## config.mk

```make
export PLATFORM = asap7
export DESIGN_NAME = spart_rx_frame
export DESIGN_NICKNAME = d
export VERILOG_FILES = /design/src/rtl/spart_pkg.sv /design/src/rtl/spart_rx_tick_cnt.sv /design/src/rtl/spart_rx_frame.sv
export SDC_FILE = /design/constraint.sdc
export NUM_CORES = 1
export LEC_CHECK = 0
export ABC_AREA = 0
export BUFFER_PORTS_ARGS = -buffer_cell BUFx3_ASAP7_75t_R
export CORE_AREA = 1 1 7.3 7.5
export CORNER = BC
export CTS_BUF_LIST = BUFx4_ASAP7_75t_R
export CTS_CLUSTER_SIZE = 20
export DETAILED_ROUTE_END_ITERATION = 8
export DIE_AREA = 0 0 8.3 8.5
export PLACE_DENSITY = 0.81
export SYNTH_ARGS = -nofsm -noshare
export SYNTH_HDL_FRONTEND = slang
export SYNTH_SLANG_ARGS = --single-unit
```

## constraint.sdc

```tcl
# times in ps, capacitances in fF
create_clock -name clk -period 295 [get_ports clk]
set_clock_uncertainty 20 [all_clocks]
set_input_delay 59 -clock clk [delete_from_list [all_inputs] [get_ports clk]]
set_output_delay 59 -clock clk [all_outputs]
set_load 3 [all_outputs]
```

## src/rtl/spart_pkg.sv

```systemverilog
// -----------------------------------------------------------------------------
// spart_pkg
// Shared definitions for the SPART receive path: frame defaults, the
// oversample tick constants and the receive FSM state encoding.
// -----------------------------------------------------------------------------
package spart_pkg;

  // Default frame geometry.
  localparam int SPART_DATA_BITS = 8;
  localparam int SPART_OSR       = 16;

  // Tick positions within one bit period for the default OSR.
  localparam int MID_TICK  = SPART_OSR / 2 - 1;  // mid start bit
  localparam int LAST_TICK = SPART_OSR - 1;      // mid data/stop bit

  // Receive FSM, 2-bit encoding.
  typedef enum logic [1:0] {
    ST_IDLE  = 2'b00,
    ST_START = 2'b01,
    ST_DATA  = 2'b10,
    ST_STOP  = 2'b11
  } rx_state_e;

  // Same tick positions for a non-default OSR.
  function automatic int mid_tick(input int osr);
    return osr / 2 - 1;
  endfunction

  function automatic int last_tick(input int osr);
    return osr - 1;
  endfunction

endpackage

```

## src/rtl/spart_rx_tick_cnt.sv

```systemverilog
// -----------------------------------------------------------------------------
// spart_rx_tick_cnt
// Oversample tick counter and received-bit counter for the rx framer.
//
// Ports:
//   clk, rst_n    clock / async active-low reset
//   i_en          oversample enable (brg_en); counters only move when high
//   i_tick_clr    clear the tick counter (priority over i_tick_run)
//   i_tick_run    advance the tick counter (wraps modulo OSR)
//   i_bit_clr     clear the bit counter (priority over i_bit_inc)
//   i_bit_inc     advance the bit counter
//   o_tick_mid    tick counter at OSR/2-1
//   o_tick_last   tick counter at OSR-1
//   o_bit_last    bit counter at DATA_BITS-1
// -----------------------------------------------------------------------------
module spart_rx_tick_cnt
  import spart_pkg::*;
#(
  parameter int DATA_BITS = SPART_DATA_BITS,
  parameter int OSR       = SPART_OSR
) (
  input  logic clk,
  input  logic rst_n,
  input  logic i_en,
  input  logic i_tick_clr,
  input  logic i_tick_run,
  input  logic i_bit_clr,
  input  logic i_bit_inc,
  output logic o_tick_mid,
  output logic o_tick_last,
  output logic o_bit_last
);

  localparam int TW = $clog2(OSR);
  localparam int BW = $clog2(DATA_BITS) + 1;

  logic [TW-1:0] r_tick;
  logic [BW-1:0] r_bit;

  // OSR is a power of two, so the natural wrap of r_tick is the bit boundary.
  always_ff @(posedge clk or negedge rst_n) begin
    if (!rst_n) begin
      r_tick <= '0;
      r_bit  <= '0;
    end else if (i_en) begin
      if (i_tick_clr)      r_tick <= '0;
      else if (i_tick_run) r_tick <= r_tick + 1'b1;

      if (i_bit_clr)       r_bit <= '0;
      else if (i_bit_inc)  r_bit <= r_bit + 1'b1;
    end
  end

  assign o_tick_mid  = (r_tick == TW'(mid_tick(OSR)));
  assign o_tick_last = (r_tick == TW'(last_tick(OSR)));
  assign o_bit_last  = (r_bit  == BW'(DATA_BITS - 1));

endmodule

```

## src/rtl/spart_rx_frame.sv

```systemverilog
// -----------------------------------------------------------------------------
// spart_rx_frame
// SPART receive framer. Validates the start bit at its midpoint, samples
// DATA_BITS data bits LSB-first at mid-bit, checks the stop bit and hands the
// byte to the bus interface with data-available / framing / overrun flags.
//
// Ports:
//   clk, rst_n    clock / async active-low reset
//   brg_en        one-clk oversample tick, OSR per bit period
//   rx_sample     synchronized serial line (idle high)
//   rd_ack        one-clk pulse: byte consumed (honoured on any clk)
//   rx_data       last accepted byte
//   rda           receive data available
//   frame_err     stop bit of the accepted byte was 0
//   overrun       a byte completed while rda=1 and was discarded
//   busy          FSM not idle
// -----------------------------------------------------------------------------
module spart_rx_frame
  import spart_pkg::*;
#(
  parameter int DATA_BITS = SPART_DATA_BITS,
  parameter int OSR       = SPART_OSR
) (
  input  logic                 clk,
  input  logic                 rst_n,
  input  logic                 brg_en,
  input  logic                 rx_sample,
  input  logic                 rd_ack,
  output logic [DATA_BITS-1:0] rx_data,
  output logic                 rda,
  output logic                 frame_err,
  output logic                 overrun,
  output logic                 busy
);

  rx_state_e            r_state, w_state_nxt;
  logic [DATA_BITS-1:0] r_shift;
  logic [DATA_BITS-1:0] r_rx_data;
  logic                 r_rda, r_frame_err, r_overrun;

  logic w_tick_clr, w_tick_run, w_bit_clr, w_bit_inc;
  logic w_tick_mid, w_tick_last, w_bit_last;
  logic w_sample_bit, w_commit;

  spart_rx_tick_cnt #(
    .DATA_BITS (DATA_BITS),
    .OSR       (OSR)
  ) u_cnt (
    .clk         (clk),
    .rst_n       (rst_n),
    .i_en        (brg_en),
    .i_tick_clr  (w_tick_clr),
    .i_tick_run  (w_tick_run),
    .i_bit_clr   (w_bit_clr),
    .i_bit_inc   (w_bit_inc),
    .o_tick_mid  (w_tick_mid),
    .o_tick_last (w_tick_last),
    .o_bit_last  (w_bit_last)
  );

  // Everything here is qualified by brg_en; without it the FSM holds.
  always_comb begin
    w_state_nxt  = r_state;
    w_tick_clr   = 1'b0;
    w_tick_run   = 1'b0;
    w_bit_clr    = 1'b0;
    w_bit_inc    = 1'b0;
    w_sample_bit = 1'b0;
    w_commit     = 1'b0;
    if (brg_en) begin
      case (r_state)
        ST_IDLE: begin
          if (!rx_sample) begin
            w_state_nxt = ST_START;
            w_tick_clr  = 1'b1;
          end
        end
        ST_START: begin
          if (w_tick_mid) begin
            // Line must still be low at mid start bit, else it was a glitch.
            if (!rx_sample) begin
              w_state_nxt = ST_DATA;
              w_tick_clr  = 1'b1;
              w_bit_clr   = 1'b1;
            end else begin
              w_state_nxt = ST_IDLE;
            end
          end else begin
            w_tick_run = 1'b1;
          end
        end
        ST_DATA: begin
          // Tick counter wraps to 0 on the sample tick, re-aligning to mid-bit.
          w_tick_run = 1'b1;
          if (w_tick_last) begin
            w_sample_bit = 1'b1;
            w_bit_inc    = 1'b1;
            if (w_bit_last) w_state_nxt = ST_STOP;
          end
        end
        ST_STOP: begin
          if (w_tick_last) begin
            w_commit    = 1'b1;
            w_state_nxt = ST_IDLE;
          end else begin
            w_tick_run = 1'b1;
          end
        end
        default: w_state_nxt = ST_IDLE;
      endcase
    end
  end

  always_ff @(posedge clk or negedge rst_n) begin
    if (!rst_n) begin
      r_state <= ST_IDLE;
      r_shift <= '0;
    end else begin
      r_state <= w_state_nxt;
      // LSB arrives first, so shift right and insert at the MSB.
      if (w_sample_bit) r_shift <= {rx_sample, r_shift[DATA_BITS-1:1]};
    end
  end

  // Commit has priority over rd_ack: an ack on the commit cycle frees the
  // holding register, so the new byte loads instead of overrunning.
  always_ff @(posedge clk or negedge rst_n) begin
    if (!rst_n) begin
      r_rx_data   <= '0;
      r_rda       <= 1'b0;
      r_frame_err <= 1'b0;
      r_overrun   <= 1'b0;
    end else if (w_commit) begin
      if (!r_rda || rd_ack) begin
        r_rx_data   <= r_shift;
        r_rda       <= 1'b1;
        r_frame_err <= ~rx_sample;
        r_overrun   <= 1'b0;
      end else begin
        r_overrun   <= 1'b1;
      end
    end else if (rd_ack) begin
      r_rda       <= 1'b0;
      r_frame_err <= 1'b0;
      r_overrun   <= 1'b0;
    end
  end

  assign rx_data   = r_rx_data;
  assign rda       = r_rda;
  assign frame_err = r_frame_err;
  assign overrun   = r_overrun;
  assign busy      = (r_state != ST_IDLE);

endmodule

```

After elaboration in Yosys (flattened, before gate mapping)

Index checks and enable logic that the tools add are counted.
W data, S select, Z words.

Equality and inequality tests: 12
Bitwise logic cells: 1
Reductions and logical operators: 12
Multiplexer cells: 33
Add/sub/neg operators: 2

Operators by type and width:

| operator              | number |
|---|---|
| $mux W1               | 20 |
| $mux W4               | 4 |
| $mux W2               | 6 |
| $ne A2 B1 Y1 const B  | 5 |
| $add A4 B1 Y4 const B | 2 |
| $eq A4 B3 Y1 const B  | 2 |
| $pmux W2 S4           | 1 |
| $reduce_and A2 Y1     | 4 |
| $reduce_bool A2 Y1    | 4 |
| $reduce_and A6 Y1     | 1 |
| $eq A2 B2 Y1 const B  | 2 |
| $eq A4 B4 Y1 const B  | 1 |
| $pmux W1 S3           | 1 |
| $eq A2 B1 Y1 const B  | 1 |
| $logic_not A2 Y1      | 1 |
| $ne A2 B2 Y1 const B  | 1 |
| $pmux W1 S2           | 1 |
| $logic_not A1 Y1      | 1 |
| $logic_or A1 B1 Y1    | 1 |
| $not A1 Y1            | 1 |

Input bits: 5
Bits in registers: 29

Longest topological paths before layout

Gate-level depths: netlist (run 1).

Depth after elaboration: 6
Gate-level depth with buffers: 6

Hierarchy

A second synthesis (run 1) with hierarchy kept.

Cells, all modules: 156
Area total of the unflattened synthesis: 22.278 um^2

Modules (own cells, without submodules):

| module            | cells an instance | area each (um^2) | times used |
|---|---|---|---|
| spart_rx_frame    | 102               | 15.163           | 1 |
| spart_rx_tick_cnt | 54                | 7.115            | 1 |

Worst setup path after synthesis (run 1)

OpenSTA, ideal clock, no wires.

Path kind: register to register
Start: register u_cnt.r_tick[2]
End: register u_cnt.r_bit[1]
Clock period less this slack: 199.8 ps
Data required time: 260.2 ps
Setup slack: 95.2 ps
Stages on the path, launching flop included: 6
Arrival time: 165.1 ps
Path buffers: 1
Cells stage by stage: DFFASRHQNx1 OR5x1 OR2x2 BUFx6f OAI21x1 AND3x2

Cells in the longest elaborated chain, start to end: 6
Elaborated cells on any way between the ends: 11

Ends and longest elaborated chain:

| what                                                | RTL line                                         | source |
|---|---|---|
| from (decl)                                         | spart_rx_tick_cnt.sv:37                          | `logic [TW-1:0] r_tick;` |
| from (signal assigned)                              | spart_rx_tick_cnt.sv:47                          | `else if (i_tick_run) r_tick <= r_tick + 1'b1;` |
| $eq A4 B4 Y1 / $eq A4 B3 Y1 (equally long branches) | spart_rx_tick_cnt.sv:55, spart_rx_tick_cnt.sv:54 |  |
| $mux W1 (on tied branches)                          | spart_rx_frame.sv:95, spart_rx_frame.sv:79       |  |
| $mux W1                                             | spart_rx_frame.sv:71                             | `case (r_state)` |
| $mux W1                                             | spart_rx_frame.sv:70                             | `if (brg_en) begin` |
| $reduce_bool A2 Y1 (no line)                        | -                                                |  |
| $reduce_and A2 Y1 (no line)                         | -                                                |  |
| to (signal assigned)                                | spart_rx_tick_cnt.sv:50                          | `else if (i_bit_inc) r_bit <= r_bit + 1'b1;` |
| to (decl)                                           | spart_rx_tick_cnt.sv:38                          | `logic [BW-1:0] r_bit;` |

Several ways; a longest one is shown, not always the timed one.
A chain may end at the register's enable or synchronous reset.

Final worst setup path (run 1)

Start: register r_state[1]
End: output port busy

Cells in the longest elaborated chain, start to end: 1

Ends and longest elaborated chain:

| what                   | RTL line              | source |
|---|---|---|
| from (decl)            | spart_rx_frame.sv:36  | `rx_state_e r_state, w_state_nxt;` |
| from (signal assigned) | spart_rx_frame.sv:119 | `r_state <= w_state_nxt;` |
| $reduce_bool A2 Y1     | spart_rx_frame.sv:153 | `assign busy = (r_state != ST_IDLE);` |
| to (decl)              | spart_rx_frame.sv:33  | `output logic busy` |

Every way passes these cells.

==> flow_metrics.env, run 1 <==
export IMPL_outcome="completed"
export IMPL_synthFlopType="DFFASRHQNx1"
export IMPL_core_area_sq_um=38.9
export IMPL_cp_required_ps=216
export IMPL_arrival_ps=160
export IMPL_cts_setup_buffers=0
export IMPL_placed_area_sq_um=25.8
export IMPL_h_tree_depth=2
export IMPL_avgSynthCellArea_sq_um=0.149
export IMPL_clk_pin_slew_ps=15
export IMPL_synthTopCellsByCount="DFFASRHQNx1, INVx1, NAND2x1, OA21x2, AND2x2"
export IMPL_switching_share_pct=37.8
export IMPL_synth_distinct_cells=29
export IMPL_syn2layout_area_growth_pct=17.8
export IMPL_dr_wl_m4_um=28
export IMPL_gp_congestion=0.531
export IMPL_synthTopCellsByArea="DFFASRHQNx1, NAND2x1, OA21x2, AOI21x1, AND2x2"
export IMPL_ys_warn_count=1
export IMPL_drv_slew=0
export IMPL_synthCells=151
export IMPL_fin_crit_ps=239
export IMPL_dr_pass1_iters=2
export IMPL_wl_m3_um=181
export IMPL_rows=23
export IMPL_pre_cts_slack_ps=71.9
export IMPL_track_usage_pct=6.87
export IMPL_wl_per_cell_um=1.47
export IMPL_seq_area_frac_synth_pct=49.0
export IMPL_finalWirelength_um=355
export IMPL_dp_hpwl_um=268
export IMPL_rrSetupSlack_ps=68
export IMPL_final_cells=242
export IMPL_setup_tns_ps=0
export IMPL_cts_path_max_buffers=2
export IMPL_cts_tree="built"
export IMPL_vias=1446
export IMPL_rsz0062_at_grt="no"
export IMPL_drive_above_1_share_pct=28.6
export IMPL_power_density_nw_per_um2=19800
export IMPL_hold_path_endpoint="frame_err"
export IMPL_synthesis_area_sq_um=22.4
export IMPL_holdCritStartpoint="rx_sample"
export IMPL_drt_iter0_drc=21
export IMPL_clock_sinks=29
export IMPL_post_synth_top_count_cell="DFFASRHQNx1"
export IMPL_via_per_inst=5.98
export IMPL_cts_root_buf="BUFx4"
export IMPL_n_antenna_cell=0
export IMPL_hp_class="primary input to register"
export IMPL_p_clk_share_pct=18.6
export IMPL_power_leakage_nw=13.5
export IMPL_die_w_um=8.30
export IMPL_worstReg2RegEnd="u_cnt.r_bit[3]"
export IMPL_wl_m2_um=133
export IMPL_p_sw_uw=198
export IMPL_fmax_mhz=4180
export IMPL_design_area_sq_um=26.4
export IMPL_reg2reg_from="r_state[1]"
export IMPL_setup_viol=0
export IMPL_ios=17
export IMPL_cts_resized=0
export IMPL_grt_overflow=0
export IMPL_synth_top_area_cell="DFFASRHQNx1"
export IMPL_vdd_drop_max_mv=6.04
export IMPL_synth_top_cell_area_share_pct=49.0
export IMPL_slew_headroom_pct=76.5
export IMPL_drt_antenna_violating_nets=0
export IMPL_async_flop_share_pct=100
export IMPL_comb_power_share_pct=37.2
export IMPL_startpoint_type="register"
export IMPL_setup_ws_ps=55.7
export IMPL_place_port_buffers=16
export IMPL_hold_buffers=0
export IMPL_hold_viol_final=0
export IMPL_top_layer="M5"
export IMPL_grt_pass1_vias=1350
export IMPL_p_int_uw=326
export IMPL_whs_path_depth=2
export IMPL_fin_crit_sh_pct=81.1
export IMPL_grt_pass1_wl_um=603
export IMPL_critical_path_class="register to primary output"
export IMPL_dp_cells=235
export IMPL_p_seq_share_pct=44.2
export IMPL_worst_setup_path_end_kind="primary output"
export IMPL_numCtsBuffers=5
export IMPL_worst_r2r_cell_count=4
export IMPL_ys_seq_elements=29
export IMPL_dieArea_sq_um=70.6
export IMPL_worstPathMaxFanout=12
export IMPL_post_route_drc_count=0
export IMPL_fin_nets=201
export IMPL_die_h_um=8.50
export IMPL_drv_cap=0
export IMPL_insertion_delay_ps=40
export IMPL_worst_pin_slew_ps=75.2
export IMPL_initial_utilization_pct=57.7
export IMPL_grt_max_degree=30
routing by layer:
layer | vias up | track usage [%]
M1 | 564 | -
M5 | 0 | 2.69
M3 | 68 | 14.0
M7 | - | 0
M2 | 798 | 14.6
M6 | 0 | 0
M4 | 16 | 2.44
sequential cells by signal, indices dropped and copies added, names as in the netlist:
signal and flops:
overrun 1, frame_err 1, r_state 2, u_cnt.r_tick 4, rx_data 8, rda 1, r_shift 8, u_cnt.r_bit 4
final cells by class:
| class | instances | area [sq um] |
|---|---|---|
| Clock buffer | 6 | 0.612 |
| Clock inverter | 1 | 0.0583 |
| Fill cell | 209 | 12.5 |
| Inverter | 20 | 0.875 |
| Multi-Input combinational cell | 95 | 9.89 |
| Sequential cell | 29 | 11.0 |
| Tap cell | 46 | 1.34 |
| Tie cell | 29 | 1.27 |
| Timing Repair Buffer | 16 | 1.40 |
power by group through the flow:
stage | clock network (mW) | logic [mW] | registers (mW)
after global routing | 0.103 | 0.204 | 0.235
after CTS | 0.0988 | 0.196 | 0.231
final | 0.0976 | 0.195 | 0.232
after floorplan | 0 | 0.190 | 0.210
after detailed placement | 0 | 0.195 | 0.234
after global placement | 0 | 0.192 | 0.233
critical path, cell delays in order (launching register included):
cell         delay (ps)
DFFASRHQNx1          72
NAND2x1              27
BUFx3                19
through the flow:
| stage | hold WS [ps] | utilization (%) | total power, mW |
|---|---|---|---|
| after floorplan | 19.5 | - | 0.400 |
| after global placement | 21.7 | 66.2 | 0.425 |
| after detailed placement | 21.4 | 66.2 | 0.429 |
| after CTS | 4.01 | 68.0 | 0.526 |
| after global routing | 3.30 | 68.0 | 0.543 |
| final | 4.00 | 68.0 | 0.525 |
placed cells by master, fill, tap and decap left out:
master / n
AND2x2: 11
AND3x1: 5
AND3x2: 1
AND4x1: 3
AND5x2: 1
AO21x1: 6
AO221x1: 1
AOI211x1: 1
AOI21x1: 10
BUFx3: 16
BUFx4: 6
DFFASRHQNx1: 29
INVx1: 20
INVx2: 1
NAND2x1: 15
NAND3x1: 1
NOR2x1: 3
NOR3x1: 2
OA211x2: 4
OA21x2: 12
OAI21x1: 5
OR2x2: 2
OR3x1: 6
OR4x1: 3
OR5x1: 1
TIEHIx1: 29
XNOR2x2: 1
XOR2x2: 1
worst max path at each step:
stage	from	endpoint	slack, ps	depth (start not counted)
after floorplan	u_cnt.r_tick[2]	u_cnt.r_bit[1]	95	5
after global placement	r_state[1]	u_cnt.r_bit[1]	75	4
after detailed placement	r_state[1]	u_cnt.r_bit[1]	72	4
after CTS	r_state[1]	busy	57	2
after global routing	r_state[1]	busy	51	2
final	r_state[1]	busy	56	2
cell families after synthesis:
family                    share of synthesized area (%)
other                                             0.195
DFF                                                49.0
buffers and inverters                              6.76
xor gates and xnor gates                           1.43
AOI/OAI and AO/OA                                  19.1
and+or+nand+nor                                    23.5
No activity file was read; power rests on OpenSTA's default activity.
==> inputs of run 2 (changes only) <==
Settings changed: ABC_AREA 0 to 1, CORE_AREA 1 1 7.3 7.5 to 1 1 7.5 7.7, DIE_AREA 0 0 8.3 8.5 to 0 0 8.5 8.7, PLACE_DENSITY 0.81 to 0.83.
Clock period 295 ps to 223 ps, I/O delays scaled along.
==> flow_metrics.env, run 2 <==
export IMPL_cts_tree="built"
export IMPL_worst_pin_slew_ps=63.9
export IMPL_gp_congestion=0.485
export IMPL_dp_cells=263
export IMPL_vias=1516
export IMPL_numCtsBuffers=5
export IMPL_cts_root_buf="BUFx4"
export IMPL_n_antenna_cell=0
export IMPL_seq_area_frac_synth_pct=44.9
export IMPL_dr_pass1_iters=3
export IMPL_synth_top_area_cell="DFFASRHQNx1"
export IMPL_arrival_ps=220
export IMPL_synthesis_area_sq_um=24.5
export IMPL_final_cells=273
export IMPL_p_clk_share_pct=17.6
export IMPL_clk_pin_slew_ps=15
export IMPL_synth_comb_area_leader="simple AND/OR/NAND/NOR gates"
export IMPL_fin_nets=229
export IMPL_cts_resized=0
export IMPL_die_h_um=8.70
export IMPL_rsz0062_at_grt="no"
export IMPL_die_w_um=8.50
export IMPL_startpoint_type="register"
export IMPL_async_flop_share_pct=100
export IMPL_track_usage_pct=6.89
export IMPL_post_route_drc_count=0
export IMPL_drt_iter0_drc=33
export IMPL_switching_share_pct=42.5
export IMPL_drv_cap=0
export IMPL_synthAdderAreaFrac_pct=0
export IMPL_synth_xor_area_share_pct=3.28
export IMPL_power_leakage_nw=14.8
export IMPL_ys_warn_count=1
export IMPL_post_synth_top_count_cell="DFFASRHQNx1"
export IMPL_setup_viol=0
export IMPL_p_int_uw=444
export IMPL_synthCells=169
export IMPL_wl_per_cell_um=1.32
export IMPL_synth_distinct_cells=23
export IMPL_synth_compound_area_share_pct=18.2
export IMPL_grt_overflow=0
export IMPL_grt_pass1_wl_um=632
export IMPL_drt_antenna_violating_nets=0
export IMPL_clock_sinks=29
export IMPL_comb_power_share_pct=48.8
export IMPL_synthTopCellsByCount="DFFASRHQNx1, INVx1, NAND2x1, NOR2x1, OAI21x1"
export IMPL_via_per_inst=5.55
export IMPL_vdd_drop_max_mv=4.65
export IMPL_final_cell_mix="DFFASRHQNx1, TIEHIx1, INVx1"
export IMPL_slew_headroom_pct=80.0
export IMPL_setup_tns_ps=0
export IMPL_h_tree_depth=2
export IMPL_ys_seq_elements=29
export IMPL_hold_buffers=2
export IMPL_fin_crit_ps=214
export IMPL_hp_class="primary input to register"
export IMPL_synth_simple_area_share_pct=24.7
export IMPL_grt_pass1_vias=1508
export IMPL_insertion_delay_ps=40
export IMPL_place_port_buffers=16
export IMPL_synth_top_cell_area_share_pct=44.9
export IMPL_dieArea_sq_um=74.0
export IMPL_grt_max_degree=30
export IMPL_synthFlopType="DFFASRHQNx1"
export IMPL_worst_setup_path_end_kind="register"
export IMPL_outcome="completed"
export IMPL_core_area_sq_um=41.6
export IMPL_finalWirelength_um=361
export IMPL_fin_crit_sh_pct=95.9
export IMPL_avgSynthCellArea_sq_um=0.145
export IMPL_initial_utilization_pct=58.8
export IMPL_p_seq_share_pct=33.6
export IMPL_synthTopCellsByArea="DFFASRHQNx1, OAI21x1, NAND2x1, NOR2x1, INVx1"
export IMPL_cts_path_max_buffers=2
export IMPL_critical_path_class="register to register"
export IMPL_drive_above_1_share_pct=24.4
export IMPL_cp_required_ps=229
export IMPL_power_density_nw_per_um2=26400
export IMPL_hold_viol_final=0
export IMPL_rows=24
export IMPL_p_sw_uw=328
export IMPL_dp_hpwl_um=280
export IMPL_cts_setup_buffers=0
export IMPL_worstPathMaxFanout=4
export IMPL_ios=17
export IMPL_syn2layout_area_growth_pct=19.5
export IMPL_drv_slew=0
export IMPL_fmax_mhz=4680
run 2: worst paths after layout:
check	startpoint	to	slack, ps	depth (start not counted)
max reg2reg	u_cnt.r_tick[0]	r_state[0]	9	7
max	u_cnt.r_tick[0]	r_state[0]	9	7
min	rd_ack	overrun	0.6	4
min in group asynchronous	rst_n	rx_data[0]	1	2
max in group asynchronous	rst_n	rda	166	2
min reg2reg	r_shift[5]	rx_data[5]	18	1
run 2: layout make-up:
cell class	instances	area, sq um
flip-flops and latches	29	11.0
inverters	28	1.28
tie cells	29	1.27
well taps	48	1.40
clock buffers	6	0.612
multi-input cells	106	11.3
fillers	191	12.4
repair buffers	25	2.27
clock inverters	2	0.117
run 2: cell families after synthesis:
kind of cell	Yosys count
AOI/OAI and AO/OA	41
other	1
DFF	29
and+or+nand+nor	60
xor gates and xnor gates	5
buffers and inverters	33
run 2: critical path, cell delays in order (launching register included):
cell,delay (ps)
DFFASRHQNx1,57
INVx1,16
NAND2x1,23
OAI21x1,11
NAND2x1,15
NOR2x1,15
NAND2x1,15
XOR2x2,27
run 2: per-stage QoR:
stage | setup slack, ps | cell area [sq um] | hold WS, ps | total power, mW | utilization [%]
6_report | 9.21 | 29.2 | 0.574 | 0.771 | 70.2
5_1_grt | 3.94 | 29.2 | 0.686 | 0.797 | 70.2
4_1_cts | 10.5 | 29.2 | 0.343 | 0.774 | 70.2
3_5_place_dp | 12.6 | 28.4 | 18.6 | 0.639 | 68.1
3_3_place_gp | 17.5 | 28.4 | 17.4 | 0.629 | 68.1
2_1_floorplan | 21.5 | 25.7 | 7.70 | 0.584 | -
run 2: power groups by stage:
stage	combinational, mW	sequential (mW)	clock (mW)
floorplan	0.322	0.262	0
global placement	0.367	0.262	0
detailed placement	0.375	0.264	0
CTS	0.377	0.260	0.137
global route	0.392	0.262	0.143
finish	0.376	0.260	0.136
run 2: routing by layer:
layer / vias up / wire length (um) / global-route usage (%)
M7: - / 0 / 0
M6: 0 / 0 / 0
M5: 0 / 13 / 2.90
M4: 13 / 29 / 2.74
M3: 54 / 198 / 14.3
M2: 844 / 120 / 13.7
M1: 605 / - / -
